[src/rtl/vga_pkg.sv]
// Shared VGA 640x480@60 timing constants, counter width, decoder FSM encoding
// and the saturating counter helper.
package vga_pkg;

  localparam int H_TOTAL  = 800;
  localparam int H_ACTIVE = 640;
  localparam int H_SYNC   = 96;
  localparam int V_TOTAL  = 525;
  localparam int V_ACTIVE = 480;
  localparam int V_SYNC   = 2;

  localparam int CW = 10;
  localparam logic [CW-1:0] CNT_MAX = '1;

  typedef enum logic [1:0] {
    ST_SEARCH  = 2'd0,
    ST_MEASURE = 2'd1,
    ST_LOCKED  = 2'd2
  } state_t;

  function automatic logic [CW-1:0] sat_inc(input logic [CW-1:0] v);
    return (v == CNT_MAX) ? v : v + CW'(1);
  endfunction

endpackage

[src/rtl/vga_bbox.sv]
// Per-frame bounding box of ball pixels; publishes the box centre at each
// frame boundary and forgets the partial box when told to clear.
module vga_bbox
  import vga_pkg::*;
(
  input  logic          clk,
  input  logic          rst_n,
  input  logic          pix_vld,
  input  logic [CW-1:0] x,
  input  logic [CW-1:0] y,
  input  logic          frame_done,
  input  logic          clear,
  output logic          found,
  output logic [CW-1:0] cx,
  output logic [CW-1:0] cy
);

  logic [CW-1:0] minx_q, maxx_q, miny_q, maxy_q;
  logic [CW-1:0] minx_d, maxx_d, miny_d, maxy_d;
  logic          seen_q, seen_d;
  logic          found_q;
  logic [CW-1:0] cx_q, cy_q;
  logic [CW:0]   sumx, sumy;

  // Fold the current pixel in before publishing, so a pixel on the boundary
  // cycle is not lost.
  always_comb begin
    minx_d = (pix_vld && (x < minx_q)) ? x : minx_q;
    maxx_d = (pix_vld && (x > maxx_q)) ? x : maxx_q;
    miny_d = (pix_vld && (y < miny_q)) ? y : miny_q;
    maxy_d = (pix_vld && (y > maxy_q)) ? y : maxy_q;
    seen_d = seen_q | pix_vld;
    sumx   = {1'b0, minx_d} + {1'b0, maxx_d};
    sumy   = {1'b0, miny_d} + {1'b0, maxy_d};
  end

  always_ff @(posedge clk or negedge rst_n) begin
    if (!rst_n) begin
      minx_q  <= CNT_MAX;
      maxx_q  <= '0;
      miny_q  <= CNT_MAX;
      maxy_q  <= '0;
      seen_q  <= 1'b0;
      found_q <= 1'b0;
      cx_q    <= '0;
      cy_q    <= '0;
    end else if (clear || frame_done) begin
      minx_q <= CNT_MAX;
      maxx_q <= '0;
      miny_q <= CNT_MAX;
      maxy_q <= '0;
      seen_q <= 1'b0;
      if (clear) begin
        found_q <= 1'b0;
      end else begin
        found_q <= seen_d;
        if (seen_d) begin
          cx_q <= sumx[CW:1];
          cy_q <= sumy[CW:1];
        end
      end
    end else begin
      minx_q <= minx_d;
      maxx_q <= maxx_d;
      miny_q <= miny_d;
      maxy_q <= maxy_d;
      seen_q <= seen_d;
    end
  end

  assign found = found_q;
  assign cx    = cx_q;
  assign cy    = cy_q;

endmodule

[src/rtl/vga_sync_decoder.sv]
// Recovers pixel coordinates and timing lock from a VGA sync/blank stream and
// locates a pure-blue ball in each locked frame.
module vga_sync_decoder
  import vga_pkg::*;
#(
  parameter int H_TOT = H_TOTAL,
  parameter int V_TOT = V_TOTAL
) (
  input  logic          clk,
  input  logic          rst_n,
  input  logic          hs_n,
  input  logic          vs_n,
  input  logic          blank_n,
  input  logic          r,
  input  logic          g,
  input  logic          b,
  output logic [CW-1:0] x,
  output logic [CW-1:0] y,
  output logic          active,
  output logic          locked,
  output logic          frame_done,
  output logic [CW-1:0] h_total,
  output logic [CW-1:0] v_total,
  output logic          ball_found,
  output logic [CW-1:0] ball_x,
  output logic [CW-1:0] ball_y,
  output logic          err_timing
);

  localparam logic [CW-1:0] H_TOT_C = CW'(H_TOT);
  localparam logic [CW-1:0] V_TOT_C = CW'(V_TOT);

  logic          hs_q, vs_q, blank_q, r_q, g_q, b_q;
  logic          hs_fall, vs_fall, blank_rise, blank_fall;
  logic [CW-1:0] hcnt_q, hcnt_d, lcnt_q, lcnt_d;
  logic [CW-1:0] xcnt_q, xcnt_d, ycnt_q, ycnt_d;
  logic [CW-1:0] htot_q, htot_d, vtot_q, vtot_d;
  logic [CW-1:0] x_q, x_d, y_q, y_d;
  state_t        state_q, state_d;
  logic          meas_q, meas_d;
  logic          err_q, err_d;
  logic          fdone_q, fdone_d;
  logic          totals_ok, h_bad, v_bad, lock_loss, ball_pix;

  assign hs_fall    = hs_q & ~hs_n;
  assign vs_fall    = vs_q & ~vs_n;
  assign blank_rise = ~blank_q & blank_n;
  assign blank_fall = blank_q & ~blank_n;

  always_comb begin
    hcnt_d = hs_fall ? '0 : sat_inc(hcnt_q);
    htot_d = hs_fall ? sat_inc(hcnt_q) : htot_q;

    // A vsync edge wins over a coincident hsync edge; that hsync edge still
    // closes the last line of the frame, so it is counted into v_total.
    if (vs_fall)      lcnt_d = '0;
    else if (hs_fall) lcnt_d = sat_inc(lcnt_q);
    else              lcnt_d = lcnt_q;
    if (vs_fall)      vtot_d = hs_fall ? sat_inc(lcnt_q) : lcnt_q;
    else              vtot_d = vtot_q;

    if (blank_rise)   xcnt_d = '0;
    else if (blank_n) xcnt_d = sat_inc(xcnt_q);
    else              xcnt_d = xcnt_q;

    if (vs_fall)         ycnt_d = '0;
    else if (blank_fall) ycnt_d = sat_inc(ycnt_q);
    else                 ycnt_d = ycnt_q;
  end

  assign totals_ok = (htot_d == H_TOT_C) && (vtot_d == V_TOT_C);
  assign h_bad     = hs_fall && (htot_d != H_TOT_C);
  assign v_bad     = vs_fall && (vtot_d != V_TOT_C);

  always_comb begin
    state_d = state_q;
    meas_d  = meas_q;
    err_d   = err_q;
    fdone_d = 1'b0;
    unique case (state_q)
      ST_SEARCH: begin
        if (vs_fall) begin
          state_d = ST_MEASURE;
          meas_d  = 1'b0;
        end
      end
      ST_MEASURE: begin
        if (vs_fall) begin
          if (!totals_ok)  state_d = ST_SEARCH;
          else if (meas_q) state_d = ST_LOCKED;
          else             meas_d  = 1'b1;
        end
      end
      ST_LOCKED: begin
        if (h_bad || v_bad) begin
          err_d   = 1'b1;
          state_d = ST_SEARCH;
        end else if (vs_fall) begin
          fdone_d = 1'b1;
        end
      end
      default: state_d = ST_SEARCH;
    endcase
  end

  assign lock_loss = (state_q == ST_LOCKED) && (state_d != ST_LOCKED);

  // Published coordinates only move on cycles that will be presented as active.
  assign x_d = (blank_n && (state_d == ST_LOCKED)) ? xcnt_d : x_q;
  assign y_d = (blank_n && (state_d == ST_LOCKED)) ? ycnt_d : y_q;

  // Input register stage and all timing state.
  always_ff @(posedge clk or negedge rst_n) begin
    if (!rst_n) begin
      hs_q    <= 1'b1;
      vs_q    <= 1'b1;
      blank_q <= 1'b0;
      r_q     <= 1'b0;
      g_q     <= 1'b0;
      b_q     <= 1'b0;
      hcnt_q  <= '0;
      lcnt_q  <= '0;
      xcnt_q  <= '0;
      ycnt_q  <= '0;
      htot_q  <= '0;
      vtot_q  <= '0;
      x_q     <= '0;
      y_q     <= '0;
      state_q <= ST_SEARCH;
      meas_q  <= 1'b0;
      err_q   <= 1'b0;
      fdone_q <= 1'b0;
    end else begin
      hs_q    <= hs_n;
      vs_q    <= vs_n;
      blank_q <= blank_n;
      r_q     <= r;
      g_q     <= g;
      b_q     <= b;
      hcnt_q  <= hcnt_d;
      lcnt_q  <= lcnt_d;
      xcnt_q  <= xcnt_d;
      ycnt_q  <= ycnt_d;
      htot_q  <= htot_d;
      vtot_q  <= vtot_d;
      x_q     <= x_d;
      y_q     <= y_d;
      state_q <= state_d;
      meas_q  <= meas_d;
      err_q   <= err_d;
      fdone_q <= fdone_d;
    end
  end

  assign locked     = (state_q == ST_LOCKED);
  assign active     = blank_q & locked;
  assign ball_pix   = active & b_q & ~r_q & ~g_q;
  assign x          = x_q;
  assign y          = y_q;
  assign frame_done = fdone_q;
  assign h_total    = htot_q;
  assign v_total    = vtot_q;
  assign err_timing = err_q;

  // The box centre is published on the same edge that raises frame_done.
  vga_bbox u_bbox (
    .clk       (clk),
    .rst_n     (rst_n),
    .pix_vld   (ball_pix),
    .x         (x_q),
    .y         (y_q),
    .frame_done(fdone_d),
    .clear     (lock_loss),
    .found     (ball_found),
    .cx        (ball_x),
    .cy        (ball_y)
  );

endmodule

[config.mk]
export PLATFORM = ihp-sg13g2
export DESIGN_NAME = vga_sync_decoder
export DESIGN_NICKNAME = d
export VERILOG_FILES = /design/src/rtl/vga_pkg.sv /design/src/rtl/vga_bbox.sv /design/src/rtl/vga_sync_decoder.sv
export SDC_FILE = /design/constraint.sdc
export NUM_CORES = 1
export LEC_CHECK = 0
export ABC_AREA = 1
export BUFFER_PORTS_ARGS = -buffer_cell sg13g2_buf_2
export CAP_MARGIN = 0
export CORE_AREA = 24 24 183 186
export CTS_CLUSTER_SIZE = 5
export DETAILED_ROUTE_END_ITERATION = 10
export DIE_AREA = 0 0 207 210
export GPL_TIMING_DRIVEN = 0
export PLACE_DENSITY = 0.79
export SLEW_MARGIN = 20
export SYNTH_ARGS = -nofsm -noshare
export SYNTH_HDL_FRONTEND = slang
export SYNTH_SLANG_ARGS = --single-unit
[constraint.sdc]
create_clock -name clk -period 3.4 [get_ports clk]
set_input_delay 0.51 -clock clk [delete_from_list [all_inputs] [get_ports clk]]
set_output_delay 0.51 -clock clk [all_outputs]
set_load 0.005 [all_outputs]
==> results.py, run 1 <==
metrics = {
    "finish": {
        "final_cell_mix": "nand2_1, dfrbpq_1, nor2_1",
        "diodes": 0,
        "synthToLayoutAreaGrowth_pct": 17.5,
        "drive_gt1_share_pct": 14.6,
        "instances_no_fill": 1202,
        "fillers": 1230,
        "layout_commonest_cell": "nand2_1",
        "nets": 1205,
        "final_util_pct": 69.1,
        "final_area_um2": 17400,
    },
    "global_routing": {
        "antenna_found_initial": 0,
        "overflow": 0,
        "grt_usage_pct": 8.80,
        "grt_pass1_vias": 7053,
        "grt_pass1_wl_mm": 45.0,
        "grt_max_degree": 17,
    },
    "logic_synthesis": {
        "synth_comb_area_leader": "simple AND/OR/NAND/NOR gates",
        "syn_nets": 1028,
        "synth-compound-area-share_pct": 10.4,
        "yosys-mux-area-fraction_pct": 0.734,
        "synthSimpleGateAreaFrac_pct": 27.0,
        "ys_seq_area_share_pct": 50.5,
        "mappedNetlistArea_um2": 14800,
        "synthXorXnorAreaFrac_pct": 3.91,
        "synthTopCellsByArea": "dfrbpq_1, nand2_1, nor2_1",
        "synth_area_leader_cell": "dfrbpq_1",
        "syn_inst": 1020,
        "avgSynthCellArea_um2": 14.5,
        "yosys_most_used_dff": "dfrbpq_1",
        "synth-seq-cells": 153,
        "ys_types": 34,
        "netlist.area_leader.share_pct": 50.5,
        "ys_warn_count": 1,
    },
    "clocking": {
        "cts_resized": 0,
        "ctsHoldBuffers": 0,
        "cts_sinks": 153,
        "cts_tree": "built",
        "root_buffer": "buf_8",
        "clk_pin_slew_ps": 20,
        "cts.path.max_buffers": 3,
        "cts-buffers-inserted": 49,
        "clk_latency_ps": 370,
        "cts_setup_buffers": 0,
        "htreeDepth": 5,
    },
    "sta": {
        "maxClockFrequency_ghz": 0.317,
        "slew_viol_final": 0,
        "finalHoldViolations": 0,
        "period_share_pct": 92.7,
        "relSlewSlack_pct": 89.6,
        "finalSetupViolations": 0,
        "rsz0062_at_grt": "no",
        "hold_slack_ps": 233,
        "drv_fanout": 1,
        "tightest_slew_ps": 261,
        "finalCriticalPeriod_ps": 3150,
        "finClkSkew_ps": 6.40,
    },
    "die": {
        "core_area_um2": 25200,
        "die_h_um": 210,
        "dieWidth_um": 207,
        "ioPinCount": 73,
        "tap_cells": 0,
        "initial_core_util_pct": 58.8,
        "rows": 42,
        "die_area_um2": 43500,
    },
    "worst_setup_path": {
        "timing.rr.end": "x[6]",
        "cp.arrival_ps": 3380,
        "cp.required_ps": 3630,
        "cp-start-kind": "input pin",
        "worstRegToRegCells": 24,
        "worstPathMaxFanout": 8,
        "crit_type": "in2reg",
        "timing.rr.start": "hs_q",
        "cp_slowest_stage_delay_ps": 220,
        "ff2ff_setup_slack_ps": 290,
        "end_kind": "register",
        "cpMaxStageDelayCell": "buf_1",
    },
    "routing": {
        "drt_iter0_drc": 410,
        "route.vias.total": 6993,
        "dr.pass1.iters": 5,
        "wl_metal2_mm": 15.5,
        "metal4WireLength_um": 961,
        "antenna_left": 0,
        "routedWlPerCell_um": 23.7,
        "drc": 0,
        "wl_metal3_mm": 12.0,
        "wl_mm": 28.5,
        "viasPerCell": 5.82,
    },
    "flow_run": {
        "drv_cap": 0,
    },
    "power": {
        "power_leakage_uw": 0.593,
        "power.total_uw": 5250,
        "power_density_nw_per_um2": 301,
        "irDropWorstVdd_uv": 4750,
    },
    "run_status": {
        "violations": "max-fanout violations",
        "status": "complete, but fails checks",
    },
    "worst_hold_path": {
        "hp-class": "in2reg",
        "hold_start": "r",
        "min_to": "r_q",
        "holdPathStages": 1,
    },
    "placed_design": {
        "dp_cells": 1146,
        "dpl_cell_area_um2": 15900,
        "io_buffers": 72,
        "dp_hpwl_mm": 21.9,
        "gp_congestion": 0.492,
    },
}
[area by class of cell]
class	instances	area, um2	share of cell area [%]
Multi-Input combinational cell	709	6230	35.7
Inverter	121	664	3.81
Timing Repair Buffer	126	1050	6.02
Buffer	37	450	2.58
Clock buffer	49	1500	8.63
Sequential cell	153	7500	43.0
Clock inverter	7	38.1	0.219
[per-stage QoR]
step | setup TNS [ps] | setup WS [ps]
floorplan | 0 | 828
global placement | 0 | 280
detailed placement | -4780 | -148
CTS | 0 | 200
global route | 0 | 25.9
finish | 0 | 247
[sequential cells by signal, summed over array words and instances (netlist names), 2 cells and up]
| name | flops |
|---|---|
| u_bbox.maxy_q | 10 |
| xcnt_q | 10 |
| hcnt_q | 10 |
| u_bbox.maxx_q | 10 |
| lcnt_q | 10 |
| u_bbox.cy | 10 |
| h_total | 10 |
| state_q | 2 |
| u_bbox.cx | 10 |
| v_total | 10 |
| x | 10 |
| ycnt_q | 10 |
| u_bbox.miny_q | 10 |
| u_bbox.minx_q | 10 |
| y | 10 |
[report_power, final]
part           switching [uW]  internal (uW)
Combinational             317            218
Clock                     620           1400
Sequential               72.8           2620
[metal layers]
layer / global-route usage [%] / part of all wire [%] / vias to the layer above
Metal5: 0 / 0 / -
Metal4: 0.209 / 3.4 / 0
Metal3: 13.6 / 42 / 149
Metal2: 22.2 / 54 / 3128
Metal1: - / - / 3716
[worst max-delay path by stage]
stage	start	end	cells past startpoint
CTS	hs_n	u_bbox.cy[5]	24
floorplan	hs_n	y[5]	22
detailed placement	hs_n	u_bbox.cx[3]	24
finish	hs_n	x[6]	25
global route	hs_n	x[8]	25
global placement	hs_n	u_bbox.cy[2]	22
[worst max-delay path, delay by kind of cell]
family	cells	cell delay [ps]
AOI/OAI and AO/OA	3	240
buffers and inverters	6	690
and+or+nand+nor	16	1930
[cell usage after synthesis, drive strengths merged (3+ instances only)]
| library cell | n |
|---|---|
| xnor2 | 36 |
| o21ai | 93 |
| mux2 | 6 |
| nand2b | 21 |
| a21oi | 65 |
| buf | 37 |
| nor4 | 6 |
| a21o | 4 |
| nor2b | 26 |
| a22oi | 3 |
| dfrbpq | 153 |
| nand3 | 33 |
| nand4 | 10 |
| nor2 | 146 |
| nand2 | 231 |
| and2 | 7 |
| xor2 | 4 |
| nor3 | 12 |
| inv | 121 |
[kinds of logic (layout without fill, tap and decap cells)]
logic type                Yosys count  count (layout)
AOI/OAI and AO/OA                 166             166
buffers and inverters             158             340
DFF                               153             153
and+or+nand+nor                   497             497
muxes                               6               6
xor gates and xnor gates           40              40
No activity file was read; power rests on OpenSTA's default activity.
==> run 2: changes to the inputs <==
--- a/config.mk
+++ b/config.mk
@@ -13,8 +13,9 @@
 export DETAILED_ROUTE_END_ITERATION = 10
 export DIE_AREA = 0 0 207 210
 export GPL_TIMING_DRIVEN = 0
-export PLACE_DENSITY = 0.79
+export PLACE_DENSITY = 0.8
 export SLEW_MARGIN = 20
 export SYNTH_ARGS = -nofsm -noshare
 export SYNTH_HDL_FRONTEND = slang
+export SYNTH_HIERARCHICAL = 1
 export SYNTH_SLANG_ARGS = --single-unit
==> run 2 against run 1 <==
Against the previous run:
- the flow still finishes with violations (max-fanout violations)
- core utilization up 0.55 points
- sequential power down 7.4%
- global-route usage about the same
- clock power about the same
- register-to-register slack better by 70 ps
==> results.py, run 2 <==
metrics = {
    "logic_synthesis": {
        "syn_nets": 1055,
        "synth_area_leader_cell": "dfrbpq_1",
        "ys_seq_area_share_pct": 50.3,
        "synthTopCellsByArea": "dfrbpq_1, nand2_1, nor2_1",
        "yosysMostFrequentCell": "nand2_1",
        "netlist.area_leader.share_pct": 50.3,
        "syn_inst": 1047,
        "synth-seq-cells": 153,
        "ys_warn_count": 4,
        "ys_types": 32,
        "mappedNetlistArea_um2": 14900,
        "avgSynthCellArea_um2": 14.2,
        "synth_common_cells": "nand2_1, dfrbpq_1, nor2_1",
        "yosys_most_used_dff": "dfrbpq_1",
    },
    "routing": {
        "viasPerCell": 5.91,
        "route.vias.total": 7305,
        "wl_mm": 28.6,
        "dr.pass1.iters": 5,
        "routedWlPerCell_um": 23.1,
        "drt_iter0_drc": 410,
        "drc": 0,
        "wl_metal3_mm": 12.4,
        "antenna_left": 0,
        "metal4WireLength_mm": 1.05,
        "wl_metal2_mm": 15.1,
    },
    "worst_setup_path": {
        "end_kind": "register",
        "crit_family": "simple AND/OR/NAND/NOR gates",
        "timing.rr.end": "u_bbox/cx[6]",
        "ff2ff_setup_slack_ps": 360,
        "cpMaxStageDelayCell": "buf_2",
        "cp_slowest_stage_delay_ps": 190,
        "worstPathMaxFanout": 8,
        "timing.rr.start": "hcnt_q[0]",
        "cp.arrival_ps": 3300,
        "crit_type": "in2reg",
        "cp-start-kind": "input pin",
        "cp.required_ps": 3630,
        "path_buf_inv": 10,
        "worstRegToRegCells": 25,
    },
    "flow_run": {
        "drv_cap": 0,
    },
    "clocking": {
        "clk_pin_slew_ps": 30,
        "htreeDepth": 5,
        "clk_latency_ps": 380,
        "cts.path.max_buffers": 3,
        "ctsHoldBuffers": 0,
        "cts-buffers-inserted": 49,
        "root_buffer": "buf_8",
        "cts_tree": "built",
        "cts_sinks": 153,
    },
    "die": {
        "die_area_um2": 43500,
        "initial_core_util_pct": 59.1,
        "ioPinCount": 73,
        "rows": 42,
        "dieWidth_um": 207,
        "core_area_um2": 25200,
        "tap_cells": 0,
        "die_h_um": 210,
    },
    "sta": {
        "tightest_slew_ps": 260,
        "finClkSkew_ps": 15.5,
        "drv_fanout": 1,
        "maxClockFrequency_ghz": 0.326,
        "finalCriticalPeriod_ps": 3070,
        "finalSetupViolations": 0,
        "relSlewSlack_pct": 89.6,
        "slew_viol_final": 0,
        "finalHoldViolations": 0,
        "period_share_pct": 90.2,
    },
    "global_routing": {
        "grt_pass1_vias": 7287,
        "antenna_found_initial": 0,
        "overflow": 0,
        "grt_usage_pct": 8.80,
        "grt_pass1_wl_mm": 45.5,
        "grt_max_degree": 17,
    },
    "run_status": {
        "violations": "max-fanout violations",
        "status": "complete, but fails checks",
    },
    "placed_design": {
        "dp_cells": 1177,
        "io_buffers": 72,
        "dp_hpwl_mm": 21.8,
        "gp_congestion": 0.482,
    },
    "worst_hold_path": {
        "hold_start": "r",
        "holdPathStages": 1,
        "min_to": "r_q",
        "hp-class": "in2reg",
    },
    "finish": {
        "drive_gt1_share_pct": 13.9,
        "synthToLayoutAreaGrowth_pct": 17.9,
        "layout_commonest_cell": "nand2_1",
        "final_util_pct": 69.6,
        "final_cell_mix": "nand2_1, dfrbpq_1, nor2_1",
        "instances_no_fill": 1236,
        "nets": 1239,
        "diodes": 0,
    },
    "power": {
        "power_leakage_uw": 0.591,
        "irDropWorstVdd_uv": 4220,
        "power_density_nw_per_um2": 268,
    },
}
-- run 2: metrics by stage --
stage / hold WS, ps / power (uW) / TNS, ps / cell area [um2] / worst slack [ps]
finish: 220 / 4700 / 0 / 17600 / 333
global route: 154 / 4840 / -139 / 17600 / -22.8
CTS: 209 / 4720 / 0 / 17500 / 53.2
detailed placement: 290 / 2710 / -10300 / 16000 / -320
global placement: 283 / 2700 / 0 / 15600 / 169
floorplan: 271 / 2620 / 0 / 14900 / 874
-- run 2: power by group --
| part | internal, uW | total, uW | switching (uW) |
|---|---|---|---|
| clock | 1400 | 2010 | 611 |
| sequential | 2470 | 2500 | 25.7 |
| combinational | 78.5 | 198 | 119 |
-- run 2: worst reg2reg max path, stage by stage, from the launching register on --
cell      delay [ps]
dfrbpq_1         230
nand2_1          110
nor3_2           140
nand3_1          180
nor3_2           150
nand3_1          100
buf_2            120
buf_1            100
buf_1            150
nand3_1           70
nand2_1           70
nand3_1           70
nor2_1            50
nand2b_1          40
nand2_1           80
nand3_1          110
nand3_1          140
inv_1             80
nor2_1            60
nor2_1           100
buf_2            120
buf_1            160
buf_1            150
buf_2            160
nor2_1            70
a21oi_1           90
-- run 2: metal layers --
metal	GRT usage [%]	part of all wire, %
Metal5	0	0.16
Metal4	0.149	3.7
Metal3	14.0	43
Metal2	21.8	53
-- run 2: area by class of cell --
cell class | count | area, um2
clock buffer | 49 | 1500
inverter | 122 | 675
sequential | 153 | 7500
multi-input combinational | 740 | 6430
fill | 1223 | 7660
clock inverter | 7 | 38.1
timing repair buffer | 133 | 1100
buffer | 32 | 318
-- run 2: kinds of logic (layout without fill, tap and decap cells) --
| kind of cell | after synthesis | in the layout | synth area share [%] |
|---|---|---|---|
| AND/OR/NAND/NOR | 564 | 564 | 30.7 |
| buffers and inverters | 154 | 343 | 6.66 |
| flip-flops | 153 | 153 | 50.3 |
| AO/OA/AOI/OAI | 137 | 137 | 8.49 |
| XOR/XNOR | 39 | 39 | 3.80 |
-- run 2: worst max-delay path by stage --
stage,start,endpoint,depth (start not counted)
after floorplan,hs_n,u_bbox/cx[5],20
after global placement,hs_n,u_bbox/maxx_q[3],20
after detailed placement,hs_n,u_bbox/miny_q[0],23
after CTS,hs_n,u_bbox/miny_q[0],23
after global routing,hcnt_q[0],u_bbox/minx_q[3],24
final,hs_n,u_bbox/miny_q[0],25
-- run 2: what timing repair did --
action,CTS,global route
resized for setup,0,6
setup buffers,0,3
endpoints found under the setup margin,0,50
endpoints found under the hold margin,0,0
==> run 3: changes to the inputs <==
--- a/config.mk
+++ b/config.mk
@@ -12,7 +12,7 @@
 export CTS_CLUSTER_SIZE = 5
 export DETAILED_ROUTE_END_ITERATION = 10
 export DIE_AREA = 0 0 207 210
-export GPL_TIMING_DRIVEN = 0
+export GPL_TIMING_DRIVEN = 1
 export PLACE_DENSITY = 0.8
 export SLEW_MARGIN = 20
 export SYNTH_ARGS = -nofsm -noshare
==> run 3 against run 2 <==
Against the previous run:
- the run still ends with max-fanout violations unresolved
- via count fell by 3.3%
- sequential share of layout area rose by 0.74 points
- worst hold slack improved by 13 ps
- register-to-register slack improved by 40 ps
- count of clock-buffer cells in the layout did not move
- highest routed layer unchanged
- design area fell by 1.7%
- clock power barely moved
- total power fell by 0.17%
- combinational power fell by 4%
- non-clock buffer count fell by 29
==> results.py, run 3 (synthesized netlist as in run 2, its figures left out) <==
metrics = {
    "routing": {
        "antenna_left": 0,
        "drt_iter0_drc": 327,
        "routedWlPerCell_um": 21.7,
        "viasPerCell": 5.85,
        "wl_mm": 26.2,
        "dr.pass1.iters": 5,
        "drc": 0,
        "route.vias.total": 7061,
    },
    "global_routing": {
        "grt_max_degree": 17,
        "grt_pass1_wl_mm": 42.7,
        "antenna_found_initial": 0,
        "grt_usage_pct": 8.13,
        "overflow": 0,
        "grt_pass1_vias": 7077,
    },
    "finish": {
        "layout_commonest_cell": "nand2_1",
        "diodes": 0,
        "synthToLayoutAreaGrowth_pct": 15.9,
        "final_area_um2": 17300,
        "instances_no_fill": 1207,
        "final_cell_mix": "nand2_1, dfrbpq_1, nor2_1",
        "drive_gt1_share_pct": 12.8,
        "nets": 1210,
    },
    "placed_design": {
        "dpl_cell_area_um2": 15700,
        "io_buffers": 72,
        "dp_hpwl_mm": 20.1,
        "dp_slack_ps": 158,
        "dp_cells": 1151,
        "gp_congestion": 0.481,
    },
    "sta": {
        "hold_slack_ps": 233,
        "maxClockFrequency_ghz": 0.333,
        "finalCriticalPeriod_ps": 3000,
        "tightest_slew_ps": 327,
        "period_share_pct": 88.4,
        "drv_fanout": 1,
        "finalHoldViolations": 0,
        "relSlewSlack_pct": 87.0,
        "slew_viol_final": 0,
        "setup_slack_ps": 395,
        "finalSetupViolations": 0,
        "finClkSkew_ps": 9.90,
        "rsz0062_at_grt": "no",
        "fin_tns_setup_ps": 0,
    },
    "die": {
        "ioPinCount": 73,
        "die_area_um2": 43500,
        "initial_core_util_pct": 59.1,
        "die_h_um": 210,
        "tap_cells": 0,
        "core_area_um2": 25200,
        "dieWidth_um": 207,
        "rows": 42,
    },
    "worst_hold_path": {
        "hp-class": "in2reg",
    },
    "power": {
        "power_density_nw_per_um2": 272,
        "irDropWorstVdd_uv": 9070,
        "power_leakage_uw": 0.609,
    },
    "worst_setup_path": {
        "cp.required_ps": 3640,
        "cp.arrival_ps": 3240,
        "ff2ff_setup_slack_ps": 400,
        "cp_slowest_stage_delay_ps": 280,
        "cp-start-kind": "register",
        "crit_path_frequent_cell": "a21oi_1",
        "worstPathCellList": "nand2_1 -> nor3_2 -> nand3_1 -> nor3_2 -> a21oi_1 -> a21oi_1 -> nand3_1 -> nor3_1 -> nand4_1 -> nand3_1 -> inv_1 -> a21oi_1 -> inv_1 -> nor2_1 -> buf_1 -> buf_1 -> nor2_1 -> a21oi_1",
        "cpMaxStageDelayCell": "nor3_1",
        "end_kind": "register",
        "worstPathMaxFanout": 8,
        "crit_type": "reg2reg",
    },
    "clocking": {
        "cts-buffers-inserted": 49,
        "cts_tree": "built",
        "cts_sinks": 153,
        "root_buffer": "buf_8",
        "clk_latency_ps": 370,
        "cts.path.max_buffers": 3,
        "cts_resized": 0,
        "clk_pin_slew_ps": 20,
        "cts_setup_buffers": 0,
        "ctsHoldBuffers": 0,
        "htreeDepth": 5,
    },
    "run_status": {
        "violations": "max-fanout violations",
        "status": "complete, but fails checks",
    },
    "flow_run": {
        "drv_cap": 0,
    },
}
[run 3: metrics by stage]
stage	util, %	total power [uW]
4_1_cts	68.4	4720
6_report	68.4	4700
3_5_place_dp	62.3	2700
3_3_place_gp	62.3	2700
2_1_floorplan	-	2620
5_1_grt	68.4	4830
[run 3: worst paths after layout]
check / startpoint / end / depth (start not counted)
worst max-delay path: hcnt_q[0] / u_bbox/cx[0] / 18
worst min-delay path: b / b_q / 1
worst max register to register: hcnt_q[0] / u_bbox/cx[0] / 18
worst min register to register: u_bbox/cx[8] / u_bbox/cx[8] / 2
max in group asynchronous: rst_n / hcnt_q[0] / 5
min in group asynchronous: rst_n / u_bbox/minx_q[3] / 1
[run 3: critical path: cells and delay by family, from the launching register on]
family	cells	cell delay (ps)
and+or+nand+nor	10	1740
buffers and inverters	4	500
AOI/OAI and AO/OA	4	420
DFF	1	230
[run 3: cell type report]
class | count | area, um2
fillers | 1223 | 7960
multi-input cells | 740 | 6410
inverters | 122 | 675
flip-flops and latches | 153 | 7500
clock inverters | 7 | 38.1
repair buffers | 136 | 1140
clock buffers | 49 | 1500
[run 3: report_power, final]
| group | total [uW] | switching (uW) | internal, uW |
|---|---|---|---|
| combinational | 191 | 115 | 76.6 |
| clock | 2010 | 608 | 1400 |
| sequential | 2500 | 27.1 | 2470 |
[run 3: per-layer routing]
layer / wire length, um / GRT usage [%] / vias up
Metal1: - / - / 3757
Metal2: 14000 / 20.1 / 3142
Metal3: 11300 / 13.0 / 160
Metal4: 837 / 0.0696 / 2
Metal5: 10 / 0 / -
